$ cat config.mk
export PLATFORM = asap7
export DESIGN_NAME = uart_rx_deserializer
export DESIGN_NICKNAME = d
export VERILOG_FILES = /design/src/rtl/uart_pkg.sv /design/src/rtl/sync_2ff.sv /design/src/rtl/uart_rx_deserializer.sv
export SDC_FILE = /design/constraint.sdc
export NUM_CORES = 1
export LEC_CHECK = 0
export BUFFER_PORTS_ARGS = -buffer_cell BUFx2_ASAP7_75t_R
export CAP_MARGIN = 10
export CELL_PAD_IN_SITES_DETAIL_PLACEMENT = 1
export CELL_PAD_IN_SITES_GLOBAL_PLACEMENT = 2
export CORE_MARGIN = 1
export CORE_UTILIZATION = 40
export CORNER = TC
export DETAILED_ROUTE_END_ITERATION = 8
export PLACE_DENSITY_LB_ADDON = 0.1
export SYNTH_ARGS = -nofsm -noshare
export SYNTH_HDL_FRONTEND = slang
export SYNTH_HIERARCHICAL = 1
export SYNTH_MINIMUM_KEEP_SIZE = 0
export SYNTH_SLANG_ARGS = --single-unit
$ cat constraint.sdc
# times in ps, capacitances in fF
create_clock -name clk -period 388 [get_ports clk]
set_clock_uncertainty 10 [all_clocks]
set_input_delay 58.2 -clock clk [delete_from_list [all_inputs] [get_ports clk]]
set_output_delay 58.2 -clock clk [all_outputs]
set_load 3 [all_outputs]
$ cat src/rtl/uart_pkg.sv
// uart_pkg: shared UART types, frame constants and parity-mode decoding
package uart_pkg;
  localparam int UART_DATA_BITS = 8;
  typedef enum logic [1:0] {NONE = 2'd0, EVEN = 2'd1, ODD = 2'd2} parity_mode_e;
  typedef enum logic [2:0] {IDLE, START, DATA, PARITY, STOP, WAIT_HIGH} rx_state_e;
  function automatic parity_mode_e to_mode(input logic [1:0] m);
    return (m == 2'd3) ? NONE : parity_mode_e'(m);
  endfunction
endpackage

$ cat src/rtl/sync_2ff.sv
// sync_2ff: two-flop synchronizer for an asynchronous input, reset value selectable
module sync_2ff #(
  parameter logic RST_VAL = 1'b1
) (
  input  logic clk,
  input  logic nreset,
  input  logic d,
  output logic q
);
  logic s1;
  // metastability filter: d -> s1 -> q
  always_ff @(posedge clk)
    if (!nreset) {q, s1} <= {RST_VAL, RST_VAL};
    else {q, s1} <= {s1, d};
endmodule

$ cat src/rtl/uart_rx_deserializer.sv
// uart_rx_deserializer: UART receiver turning the serial line into a valid/ready byte stream
module uart_rx_deserializer
  import uart_pkg::*;
#(
  parameter int DIV_WIDTH = 16
) (
  input  logic                 clk,
  input  logic                 nreset,
  input  logic                 rx,
  input  logic [DIV_WIDTH-1:0] divisor,
  input  logic [1:0]           parity_mode,
  output logic                 out_valid,
  input  logic                 out_ready,
  output logic [7:0]           out_data,
  output logic                 out_parity_err,
  output logic                 out_frame_err,
  output logic                 overrun,
  input  logic                 overrun_clr,
  output logic                 busy
);
  localparam logic [2:0] LAST_BIT = 3'(UART_DATA_BITS - 1);
  rx_state_e state, state_n;
  parity_mode_e mode_l, mode_n;
  logic [DIV_WIDTH-1:0] cnt, cnt_n, div_l, div_n;
  logic [2:0] bitidx, bitidx_n;
  logic [UART_DATA_BITS-1:0] shift, shift_n;
  logic rxs, rxs_d, perr, perr_n, samp, deliver, ferr, xfer, load;
  sync_2ff #(.RST_VAL(1'b1)) u_sync (.clk(clk), .nreset(nreset), .d(rx), .q(rxs));
  assign busy = state != IDLE;
  assign samp = cnt == '0;
  assign xfer = out_valid & out_ready;
  assign load = deliver & (~out_valid | xfer);
  // frame state, bit timer and shift register
  always_ff @(posedge clk)
    if (!nreset) begin
      state  <= IDLE;
      mode_l <= NONE;
      cnt    <= '0;
      div_l  <= '0;
      bitidx <= '0;
      shift  <= '0;
      perr   <= 1'b0;
      rxs_d  <= 1'b1;
    end else begin
      state  <= state_n;
      mode_l <= mode_n;
      cnt    <= cnt_n;
      div_l  <= div_n;
      bitidx <= bitidx_n;
      shift  <= shift_n;
      perr   <= perr_n;
      rxs_d  <= rxs;
    end
  // next-state decode; every sample point reloads the bit timer with a full period
  always_comb begin
    state_n  = state;
    mode_n   = mode_l;
    div_n    = div_l;
    cnt_n    = cnt - DIV_WIDTH'(1);
    bitidx_n = bitidx;
    shift_n  = shift;
    perr_n   = perr;
    deliver  = 1'b0;
    ferr     = 1'b0;
    if (state != IDLE && samp) cnt_n = div_l - DIV_WIDTH'(1);
    case (state)
      IDLE: begin
        div_n  = divisor;
        mode_n = to_mode(parity_mode);
        if (rxs_d & ~rxs) begin
          state_n = START;
          cnt_n   = divisor >> 1;
        end
      end
      START: if (samp) begin
        state_n  = rxs ? IDLE : DATA;
        bitidx_n = '0;
        perr_n   = 1'b0;
      end
      DATA: if (samp) begin
        shift_n  = {rxs, shift[UART_DATA_BITS-1:1]};
        bitidx_n = bitidx + 3'd1;
        if (bitidx == LAST_BIT) state_n = (mode_l == NONE) ? STOP : PARITY;
      end
      PARITY: if (samp) begin
        perr_n  = rxs ^ (^shift) ^ (mode_l == ODD);
        state_n = STOP;
      end
      STOP: if (samp) begin
        deliver = 1'b1;
        ferr    = ~rxs;
        state_n = rxs ? IDLE : WAIT_HIGH;
      end
      WAIT_HIGH: if (rxs) state_n = IDLE;
      default: state_n = IDLE;
    endcase
  end
  // single-entry output register; a frame finishing while it is full is dropped and flagged
  always_ff @(posedge clk)
    if (!nreset) begin
      out_valid      <= 1'b0;
      out_data       <= '0;
      out_parity_err <= 1'b0;
      out_frame_err  <= 1'b0;
      overrun        <= 1'b0;
    end else begin
      out_valid <= load | (out_valid & ~xfer);
      overrun   <= (deliver & ~load) | (overrun & ~overrun_clr);
      if (load) begin
        out_data       <= shift;
        out_parity_err <= perr;
        out_frame_err  <= ferr;
      end
    end
endmodule

==> results.txt, run 1 <==
Simple-Gate Fraction of Synth Area - 24.59%
Wire per inst - 1.959 um
# setup viols final - 0
Max Cap Viol - 0
Pin count of the biggest net entering global routing - 28
Routed wire length - 1013 um
Longest Clk Path Bufs - 2
Critical Path Start - cnt[5]
Routed via count - 3,526
Initial core utilization - 41.37%
Max incr delay on CP - 68 ps
Peak supply drop - 4140 uV
CP delay by family, top - simple AND/OR/NAND/NOR gates
P per Cell Area - 15,920 nW/um^2
Layout Nets - 453
Pre-CTS setup slack - 24.19 ps
Final Hold Vio Count - 0
RSZ-0062 raised after global routing - false
Vias per inst - 6.820
Syn Nets - 420
Worst-Margin Slew - 114.5 ps
Largest family of logic cells by synthesized area - compound AO/OA/AOI/OAI gates
WL M3 - 492 um
Starting DRT DRC Count - 135
Fin. max-slew vios - 0
Hold Path Origin - rx
Final period utilization - 93.98%
Sequential share of the synthesized area - 35.93%
Fin Hold WS - 13.99 ps
Synth Register Bits - 64
RD Place Congestion - 0.5169
Yosys Warn Count - 33
Mapped Area - 51.93 sq um
Cts repair resizes - 0
Num CTS Buffers - 9
Clk slew on worst S/H paths - 24 ps
Die ar. - 179.4 sq um
Post-route ant nets - 0
Post-DP HPWL - 729.2 um
Final Critical Period - 364.6 ps
Rel. slew slack - 64.21%
Ant diodes - 0
Fmax - 2.743 GHz
Cell count after synthesis - 397
CP arrival - 407 ps
Root buf cell - BUFx4
Layout cell share with drive strength beyond 1 - 42.53%
First-pass GRT wire length - 1662 um
DRC - 0
H-tree levels - 3
Adder-cell share of the synthesized area - 0%
Avg Cell Area, Syn - 0.1308 sq um
Die Wd - 13.39 um
M4 WL - 58 um
Vias in the first global route - 3,405
CORE AREA - 125.5 sq um
Crit Path Class - reg2reg
CTS sink cnt - 64
Compound-Gate Fraction of Synth Area - 27.29%
Post-synth cell types - 38
Synthesis-to-finish area growth - 11.59%
CTS tree - built
Final WS setup - 23.37 ps
Slowest CP cell - AND5x1
GRT Total Usage - 7.352%
Setup_tns - 0 ps
TritonRoute pass-1 iters - 3
Outcome - completed
Crit Path Max Fanout - 11
Die H - 13.39 um
Endpoint class of the critical path - flop
Total gr overflow - 0
P_leak - 51.99 nW
R2R Path Start - cnt[5]
Startpoint types - flop
WP buf/inv - 1
Hold WC Path Type - in2reg
Worst Path Required - 430 ps
Wl on M2 - 430 um
I/O Pins - 36
Total power - 0.0009229 W
Port Buffer Count - 35
Cell-by-cell trace of the critical path - AND4x1 > AND5x1 > BUFx3 > AO31x2 > OR3x2 > OA31x2 > OA21x2
# rows - 41
Latest clock arrival within the worst-skew pair - 64 ps
Post-synthesis xor/xnor area fraction - 3.425%
==> flip-flops by register name (all words and copies together), names as in the netlist, 2 cells and up <==
signal    cells
div_l        16
state         3
bitidx        3
shift         8
mode_l        2
cnt          16
out_data      8
==> synthesized netlist by cell type (all sizes together) <==
cell    number  area share (%)
BUF         24             4.5
DFFHQN      64              36
OR2          9             1.5
OR4          5            0.98
NOR3         3            0.93
AND4         5            0.98
AO22         1            0.25
INV         49             4.3
AOI221       1            0.39
OAI21       10             2.2
OR3         12             2.0
NAND2       52             9.0
AND3        13             2.4
OA21        28             5.5
NAND3        5             1.5
AOI21        1            0.22
AO221        2            0.56
OA31         3             1.3
OA211       42             9.4
AO31         8             3.6
AO21        15             2.5
XOR2         3            0.93
AOI211       3             1.0
NOR2        13             2.2
AND5         2            0.45
XNOR2        8             2.5
OA33         1            0.28
AND2        15             2.5
==> cells by family (layout without fill, tap and decap cells) <==
kind of cell    count (synthesis)  count (layout)
compound gates                115             115
xor+xnor                       11              11
buf+inv                        73             111
flops                          64              64
simple gates                  134             134
==> through the flow <==
| stage | area [sq um] | std cells | utilization, % |
|---|---|---|---|
| final | 57.96 | 517 | 46.17 |
| after global routing | 57.96 | 517 | 46.17 |
| after CTS | 57.96 | 517 | 46.17 |
| after detailed placement | 55.48 | 500 | 44.19 |
| after global placement | 55.48 | 500 | 44.19 |
| after floorplan | 51.93 | 397 | - |
==> area by class of cell <==
cell class,instances,area (sq um)
fillers,820,67.58
inverters,49,2.216
flip-flops and latches,64,18.66
clock buffers,13,2.114
well taps,82,2.391
clock inverters,3,0.2916
multi-input cells,260,28.72
repair buffers,46,3.558
==> worst register-to-register path, stage by stage, from the launching register on <==
cell      delay (ps)
DFFHQNx1          63
AND4x1            39
AND5x1            69
BUFx3             40
AO31x2            30
OR3x2             40
OA31x2            43
OA21x2            21
==> path summary, 6_finish.rpt <==
kind          endpoint  slack [ps]  cells past startpoint
max            cnt[10]          23                      7
min          u_sync/s1          14                      4
max reg2reg    cnt[10]          23                      7
min reg2reg   u_sync/q          40                      1
==> repair_timing <==
| item | CTS | global route |
|---|---|---|
| hold endpoints to repair | 1 | 0 |
| setup buffers | 0 | 0 |
| hold buffers | 1 | 0 |
==> per-layer routing <==
layer	GRT usage (%)	share of wire, %	up-vias
M7	0	0	-
M6	0	0	0
M5	2.329	3.1	0
M4	2.809	5.7	29
M3	14.21	49	111
M2	16.62	42	1960
M1	-	-	1426
==> report_power, final <==
group          total [W]  leakage, nW  switching, W  internal, W
Sequential      0.000308         14.3     0.0000378     0.000270
Clock           0.000193         3.31     0.0000807     0.000113
Combinational   0.000422         34.4      0.000225     0.000197
Total           0.000923         52.0      0.000344     0.000579
==> placed cells by master, fill, tap and decap left out, types with 5 or more instances in the layout <==
cell type / netlist / routed
NAND3x1: 5 / 5
AND2x2: 15 / 15
NAND2x1: 50 / 50
BUFx3: 2 / 9
AND3x1: 11 / 11
OAI21x1: 10 / 10
AND4x1: 5 / 5
XNOR2x2: 7 / 7
BUFx4: 0 / 9
OR2x2: 9 / 9
OR4x1: 5 / 5
OR3x1: 11 / 11
AO31x2: 8 / 8
OA21x2: 28 / 28
NOR2x1: 13 / 13
INVx1: 47 / 47
OA211x2: 42 / 42
BUFx2: 16 / 36
AO21x1: 15 / 15
DFFHQNx1: 64 / 64
Note: power is estimated with default switching activity, not from simulation.
==> run 2, diff against run 1 <==
- CORE_UTILIZATION: 40 -> 39
- SYNTH_HIERARCHICAL: 1 -> not set
- SYNTH_MINIMUM_KEEP_SIZE: 0 -> not set
==> results.txt, run 2 <==
Avg Cell Area, Syn - 0.1305 sq um (-0.27%)
WL M3 - 414 um (-16%)
Crit Path Max Fanout - 34 (+23)
CTS tree - built
Num CTS Buffers - 9 (unchanged)
Rel. slew slack - 36.15% (-28 points)
I/O Pins - 36 (unchanged)
Cell count after synthesis - 367 (-7.6%)
Fin. max-slew vios - 0 (unchanged)
Post-synthesis xor/xnor area fraction - 5.755% (+2.3 points)
Die H - 13.08 um (-2.3%)
Crit Path Class - reg2out
Ant diodes - 0 (unchanged)
Max incr delay on CP - 57 ps (-11 ps)
Initial core utilization - 40.25% (-1.1 points)
FF-to-FF End - cnt[2]
Wl on M2 - 434 um (+0.93%)
Clk slew on worst S/H paths - 20 ps (-4 ps)
Syn Nets - 390 (-7.1%)
Pin count of the biggest net entering global routing - 65 (+130%)
Total power - 0.0004951 W (-46%)
Post-synth top area cell - DFFHQNx1
Worst Hold Path Cells - 3 (-1)
CORE AREA - 119.0 sq um (-5.2%)
Routed wire length - 933 um (-7.9%)
Final Critical Period - 371.1 ps (+6.463 ps)
Ys async rst share - 0% (unchanged)
Latest clock arrival within the worst-skew pair - 62 ps (-2 ps)
Hold Crit Endpoint - overrun
P per Cell Area - 9347 nW/um^2 (-41%)
Starting DRT DRC Count - 64 (-53%)
Yosys top cell area share - 38.98% (+3.0 points)
Layout cell share with drive strength beyond 1 - 46.15% (+3.6 points)
Cell with the most instances after synthesis - DFFHQNx1
DRC - 0 (unchanged)
RSZ-0062 raised after global routing - false
Commonest non-fill, non-tap cells in the layout - DFFHQNx1 (64), OA21x2 (45), OA211x2 (39), BUFx2 (39), NAND2x1 (37)
Peak supply drop - 3418 uV (-17%)
Outcome - completed
R2R Path Start - cnt[11]
Compound-Gate Fraction of Synth Area - 27.07% (-0.22 points)
Max Cap Viol - 0 (unchanged)
# rows - 40 (-2.4%)
Post-route ant nets - 0 (unchanged)
Mapped Area - 47.88 sq um (-7.8%)
Cell-by-cell trace of the critical path - AND3x1 > INVx1 > BUFx3 > BUFx2
Layout Nets - 423 (-6.6%)
P_leak - 50.15 nW (-3.5%)
RD Place Congestion - 0.5301 (+2.6%)
CP arrival - 303 ps (-104 ps)
Startpoint types - flop
Vias in the first global route - 3,151 (-7.5%)
First-pass GRT wire length - 1509 um (-9.2%)
# setup viols final - 0 (unchanged)
Root buf cell - BUFx4
WP buf/inv - 3 (+2)
Worst-Margin Slew - 204.3 ps (+89.80 ps)
Longest Clk Path Bufs - 2 (unchanged)
Simple-Gate Fraction of Synth Area - 20.86% (-3.7 points)
Post-synth top cells - DFFHQNx1 (64), OA21x2 (45), OA211x2 (39)
Post-DP HPWL - 660.7 um (-9.4%)
Top Registers - cnt: 16 flops, div_l: 16 flops
Post-synth cell types - 29 (-24%)
Synth Flop Type - DFFHQNx1
Largest cells by area after synthesis - DFFHQNx1 (39%), OA21x2 (9.6%), OA211x2 (9.5%)
Wire per inst - 1.932 um (-1.4%)
Vias per inst - 6.747 (-1.1%)
Port Buffer Count - 35 (unchanged)
Hold Path Origin - overrun_clr
Yosys Warn Count - 1 (-97%)
Commonest non-fill, non-tap cell in the layout - DFFHQNx1
Final Hold Vio Count - 0 (unchanged)
M4 WL - 54 um (-6.9%)
Endpoint class of the critical path - primary output
GRT Total Usage - 7.114% (-0.24 points)
Setup_tns - 0 ps (unchanged)
Synth Register Bits - 64 (unchanged)
H-tree levels - 3 (unchanged)
Slowest CP cell - DFFHQNx1
TritonRoute pass-1 iters - 3 (unchanged)
Synthesis-to-finish area growth - 10.63%
Sequential share of the synthesized area - 38.98% (+3.0 points)
Routed via count - 3,259 (-7.6%)
Fmax - 2.695 GHz (-1.7%)
Hold WC Path Type - in2reg
Worst Reg-to-Reg Cells - 8 (+1)
CP delay by family, top - buffers and inverters
Total gr overflow - 0 (unchanged)
CTS sink cnt - 64 (unchanged)
Die Wd - 13.08 um (-2.3%)
Die ar. - 171.1 sq um (-4.6%)
Final period utilization - 95.64% (+1.7 points)
Adder-cell share of the synthesized area - 0% (unchanged)
Largest family of logic cells by synthesized area - compound AO/OA/AOI/OAI gates
FF-to-FF setup slack - 43 ps (+20 ps)
Worst Path Required - 320 ps (-110 ps)
-- run 2: cell types whose count changed in the layout (fill, tap and decap cells not counted), sizes merged, moves of 4 or more --
cell | previous run | this run
INV | 52 | 32
OA21 | 28 | 45
NAND2 | 52 | 37
AO31 | 8 | 0
AND3 | 13 | 19
AND4 | 5 | 11
AOI21 | 1 | 7
OR3 | 12 | 6
XNOR2 | 8 | 14
AO21 | 15 | 20
OAI21 | 10 | 5
OR2 | 9 | 4
NAND3 | 5 | 1
-- run 2: metrics by stage --
step,setup WS (ps),cell area (sq um),instances,utilization [%],hold slack [ps]
6_report,16.91,52.97,483,44.52,16.39
5_1_grt,2.124,52.97,483,44.52,11.68
4_1_cts,17.80,52.97,483,44.52,13.46
3_5_place_dp,49.37,51.44,468,43.24,36.19
3_3_place_gp,55.47,51.44,468,43.24,36.03
2_1_floorplan,80.83,47.88,367,-,35.68
-- run 2: cells by family after synthesis --
group / Yosys count
AOI/OAI and AO/OA: 121
and+or+nand+nor: 110
DFF: 64
buffers and inverters: 55
xor gates and xnor gates: 17
-- run 2: how the worst max path moves through the flow --
stage | cells past startpoint | endpoint | from | slack [ps]
6_report | 4 | busy | state[1] | 17
5_1_grt | 4 | busy | state[0] | 2
4_1_cts | 4 | busy | state[0] | 18
3_5_place_dp | 8 | cnt[2] | cnt[11] | 49
3_3_place_gp | 8 | cnt[2] | cnt[4] | 55
2_1_floorplan | 9 | cnt[15] | state[2] | 81
-- run 2: area by class of cell --
class,instances,area [sq um]
inverter,32,1.400
clock buffer,14,1.458
multi-input combinational,248,25.70
timing repair buffer,45,3.412
fill,761,66.00
tap,80,2.333
sequential,64,18.66
-- run 2: metal layers --
layer  up-vias  GRT usage, %  part of all wire, %
M1        1333             -                    -
M2        1792         17.12                   47
M3         103         12.76                   44
M4          31         2.393                  5.8
M5           0         2.862                  3.2
M6           0             0                    0
M7           -             0                    0
-- run 2: timing repair --
| action | CTS | global route |
|---|---|---|
| hold buffers | 1 | 0 |
| hold endpoints to repair | 1 | 0 |
| setup buffers | 0 | 0 |
| gates resized for setup | 0 | 0 |
-- run 2: worst min-delay path, delay by kind of cell --
kind                   cells  cell delay [ps]
AO/OA/AOI/OAI              1               22
buffers and inverters      1               13
AND/OR/NAND/NOR            1                8
-- run 2: power by group --
| group | total [W] | internal (W) | switching [W] |
|---|---|---|---|
| sequential | 0.000231 | 0.000217 | 0.0000139 |
| clock | 0.000130 | 0.0000645 | 0.0000657 |
| combinational | 0.000134 | 0.0000735 | 0.0000604 |
| total | 0.000495 | 0.000355 | 0.000140 |
==> run 3, diff against run 2 <==
- CELL_PAD_IN_SITES_DETAIL_PLACEMENT: 1 -> not set
- CELL_PAD_IN_SITES_GLOBAL_PLACEMENT: 2 -> not set
- CORE_UTILIZATION: 39 -> 40
==> results.txt, run 3 (same netlist as run 2, synthesis figures left out) <==
Post-DP HPWL - 608.4 um (-7.9%)
Clock Power Share - 31.1% (+4.8 points)
Ant diodes - 0 (unchanged)
Initial core utilization - 40.64% (+0.40 points)
Commonest non-fill, non-tap cell in the layout - DFFHQNx1
Fillcell total - 596 (-22%)
P per Cell Area - 9832 nW/um^2 (+5.2%)
Vias per inst - 6.617 (-1.9%)
Net Sw Frac - 27.77% (-0.51 points)
Top Registers - cnt: 16 flops, div_l: 16 flops
Startpoint types - flop
Crit Path Class - reg2out
Int Power - 0.0003807 W (+7.2%)
Final WS setup - 28.00 ps (+11.09 ps)
Net Switching - 0.0001464 W (+4.6%)
Die Wd - 12.94 um (-1.1%)
Hold WC Path Type - in2reg
Setup_tns - 0 ps (unchanged)
Longest Clk Path Bufs - 2 (unchanged)
Hold Crit Endpoint - overrun
Worst-Margin Slew - 213.4 ps (+9.106 ps)
Rel. slew slack - 33.30% (-2.8 points)
Wire per inst - 1.782 um (-7.8%)
P_leak - 51.21 nW (+2.1%)
I/O Pins - 36 (unchanged)
R2R Path Start - cnt[11]
Share of power burned in registers - 43.7% (-2.9 points)
First-pass GRT wire length - 1419 um (-6.0%)
Logic pwr share - 25.2% (-1.8 points)
RD Place Congestion - 0.5340 (+0.74%)
Crit Path Max Fanout - 34 (unchanged)
Commonest non-fill, non-tap cells in the layout - DFFHQNx1 (64), OA21x2 (45), OA211x2 (39)
Port Buffer Count - 35 (unchanged)
Latest clock arrival within the worst-skew pair - 63 ps (about the same)
Worst Reg-to-Reg Cells - 8 (unchanged)
Layout Nets - 424 (+0.24%)
Outcome - completed
CP arrival - 292 ps (-11 ps)
DRC - 0 (unchanged)
Total gr overflow - 0 (unchanged)
Fmax - 2.778 GHz (+3.1%)
# rows - 40 (unchanged)
RSZ-0062 raised after global routing - false
GRT Total Usage - 6.701% (-0.41 points)
# setup viols final - 0 (unchanged)
Cells after DPL - 469 (+0.21%)
Synthesis-to-finish area growth - 11.97%
Max Cap Viol - 0 (unchanged)
Endpoint class of the critical path - primary output
Root buf cell - BUFx4
Fin Hold WS - 13.89 ps (-2.497 ps)
Worst Hold Path Cells - 3 (unchanged)
TritonRoute pass-1 iters - 4 (+1)
H-tree levels - 3 (unchanged)
Die H - 12.94 um (-1.1%)
Peak supply drop - 3143 uV (-8.0%)
CTS tree - built
Final Non-Filler Cells - 486 (+0.62%)
Fin. max-slew vios - 0 (unchanged)
Starting DRT DRC Count - 87 (+36%)
CORE AREA - 117.8 sq um (-0.98%)
Final Critical Period - 360.0 ps (-11.09 ps)
FF-to-FF setup slack - 53 ps (+10 ps)
Worst Path Required - 320 ps (about the same)
Routed wire length - 866 um (-7.2%)
Layout cell share with drive strength beyond 1 - 46.55% (+0.40 points)
Vias in the first global route - 3,021 (-4.1%)
Routed via count - 3,216 (-1.3%)
CTS sink cnt - 64 (unchanged)
Hold Path Origin - overrun_clr
Pre-CTS setup slack - 56.31 ps (+6.938 ps)
Pin count of the biggest net entering global routing - 65 (unchanged)
FF-to-FF End - cnt[14]
Die ar. - 167.4 sq um (-2.1%)
Final period utilization - 92.78% (-2.9 points)
Final core area utilization - 45.51% (+0.99 points)
Final Hold Vio Count - 0 (unchanged)
Post-route ant nets - 0 (unchanged)
Clk slew on worst S/H paths - 22 ps (+2 ps)
Num CTS Buffers - 9 (unchanged)
run 3: critical path: stages (launching register included):
cell      delay, ps
DFFHQNx1         56
AND3x1           31
BUFx3            28
INVx1            14
BUFx3            44
BUFx2            44
run 3: worst max-delay path by stage:
| stage | from | endpoint | depth (start not counted) |
|---|---|---|---|
| 3_3_place_gp | cnt[6] | cnt[7] | 7 |
| 5_1_grt | state[2] | busy | 5 |
| 2_1_floorplan | state[2] | cnt[15] | 9 |
| 6_report | state[2] | busy | 5 |
| 4_1_cts | state[2] | busy | 5 |
| 3_5_place_dp | cnt[11] | cnt[7] | 7 |
run 3: what timing repair did:
item                      CTS  global route
resized for setup           0             0
setup buffers               0             0
hold endpoints to repair    1             0
hold buffers                1             0
run 3: layer usage:
| metal | global-route usage, % | wire, um | vias to the layer above |
|---|---|---|---|
| M5 | 2.941 | 29 | 2 |
| M2 | 16.65 | 397 | 1718 |
| M4 | 1.986 | 58 | 31 |
| M6 | 0 | 0 | 0 |
| M7 | 0 | 0 | - |
| M1 | - | - | 1338 |
| M3 | 11.62 | 382 | 127 |
run 3: area by class of cell:
type	instances	area [sq um]	area share (%)
inverters	32	1.400	2.611
multi-input cells	248	25.70	47.95
flip-flops and latches	64	18.66	34.81
clock inverters	3	0.2187	0.4079
clock buffers	13	1.793	3.345
repair buffers	46	3.499	6.527
well taps	80	2.333	4.351
run 3: power by group through the flow:
stage	clock (W)	combinational, W	sequential [W]
3_5_place_dp	0	0.000133	0.000238
4_1_cts	0.000167	0.000133	0.000230
6_report	0.000164	0.000133	0.000230
2_1_floorplan	0	0.000120	0.000235
5_1_grt	0.000173	0.000139	0.000231
3_3_place_gp	0	0.000133	0.000238
run 3: metrics by stage:
stage	area, sq um	power, W
final	53.61	0.0005271
after global routing	53.61	0.0005435
after CTS	53.61	0.0005304
after detailed placement	51.53	0.0003710
after global placement	51.53	0.0003712
after floorplan	47.88	0.0003559
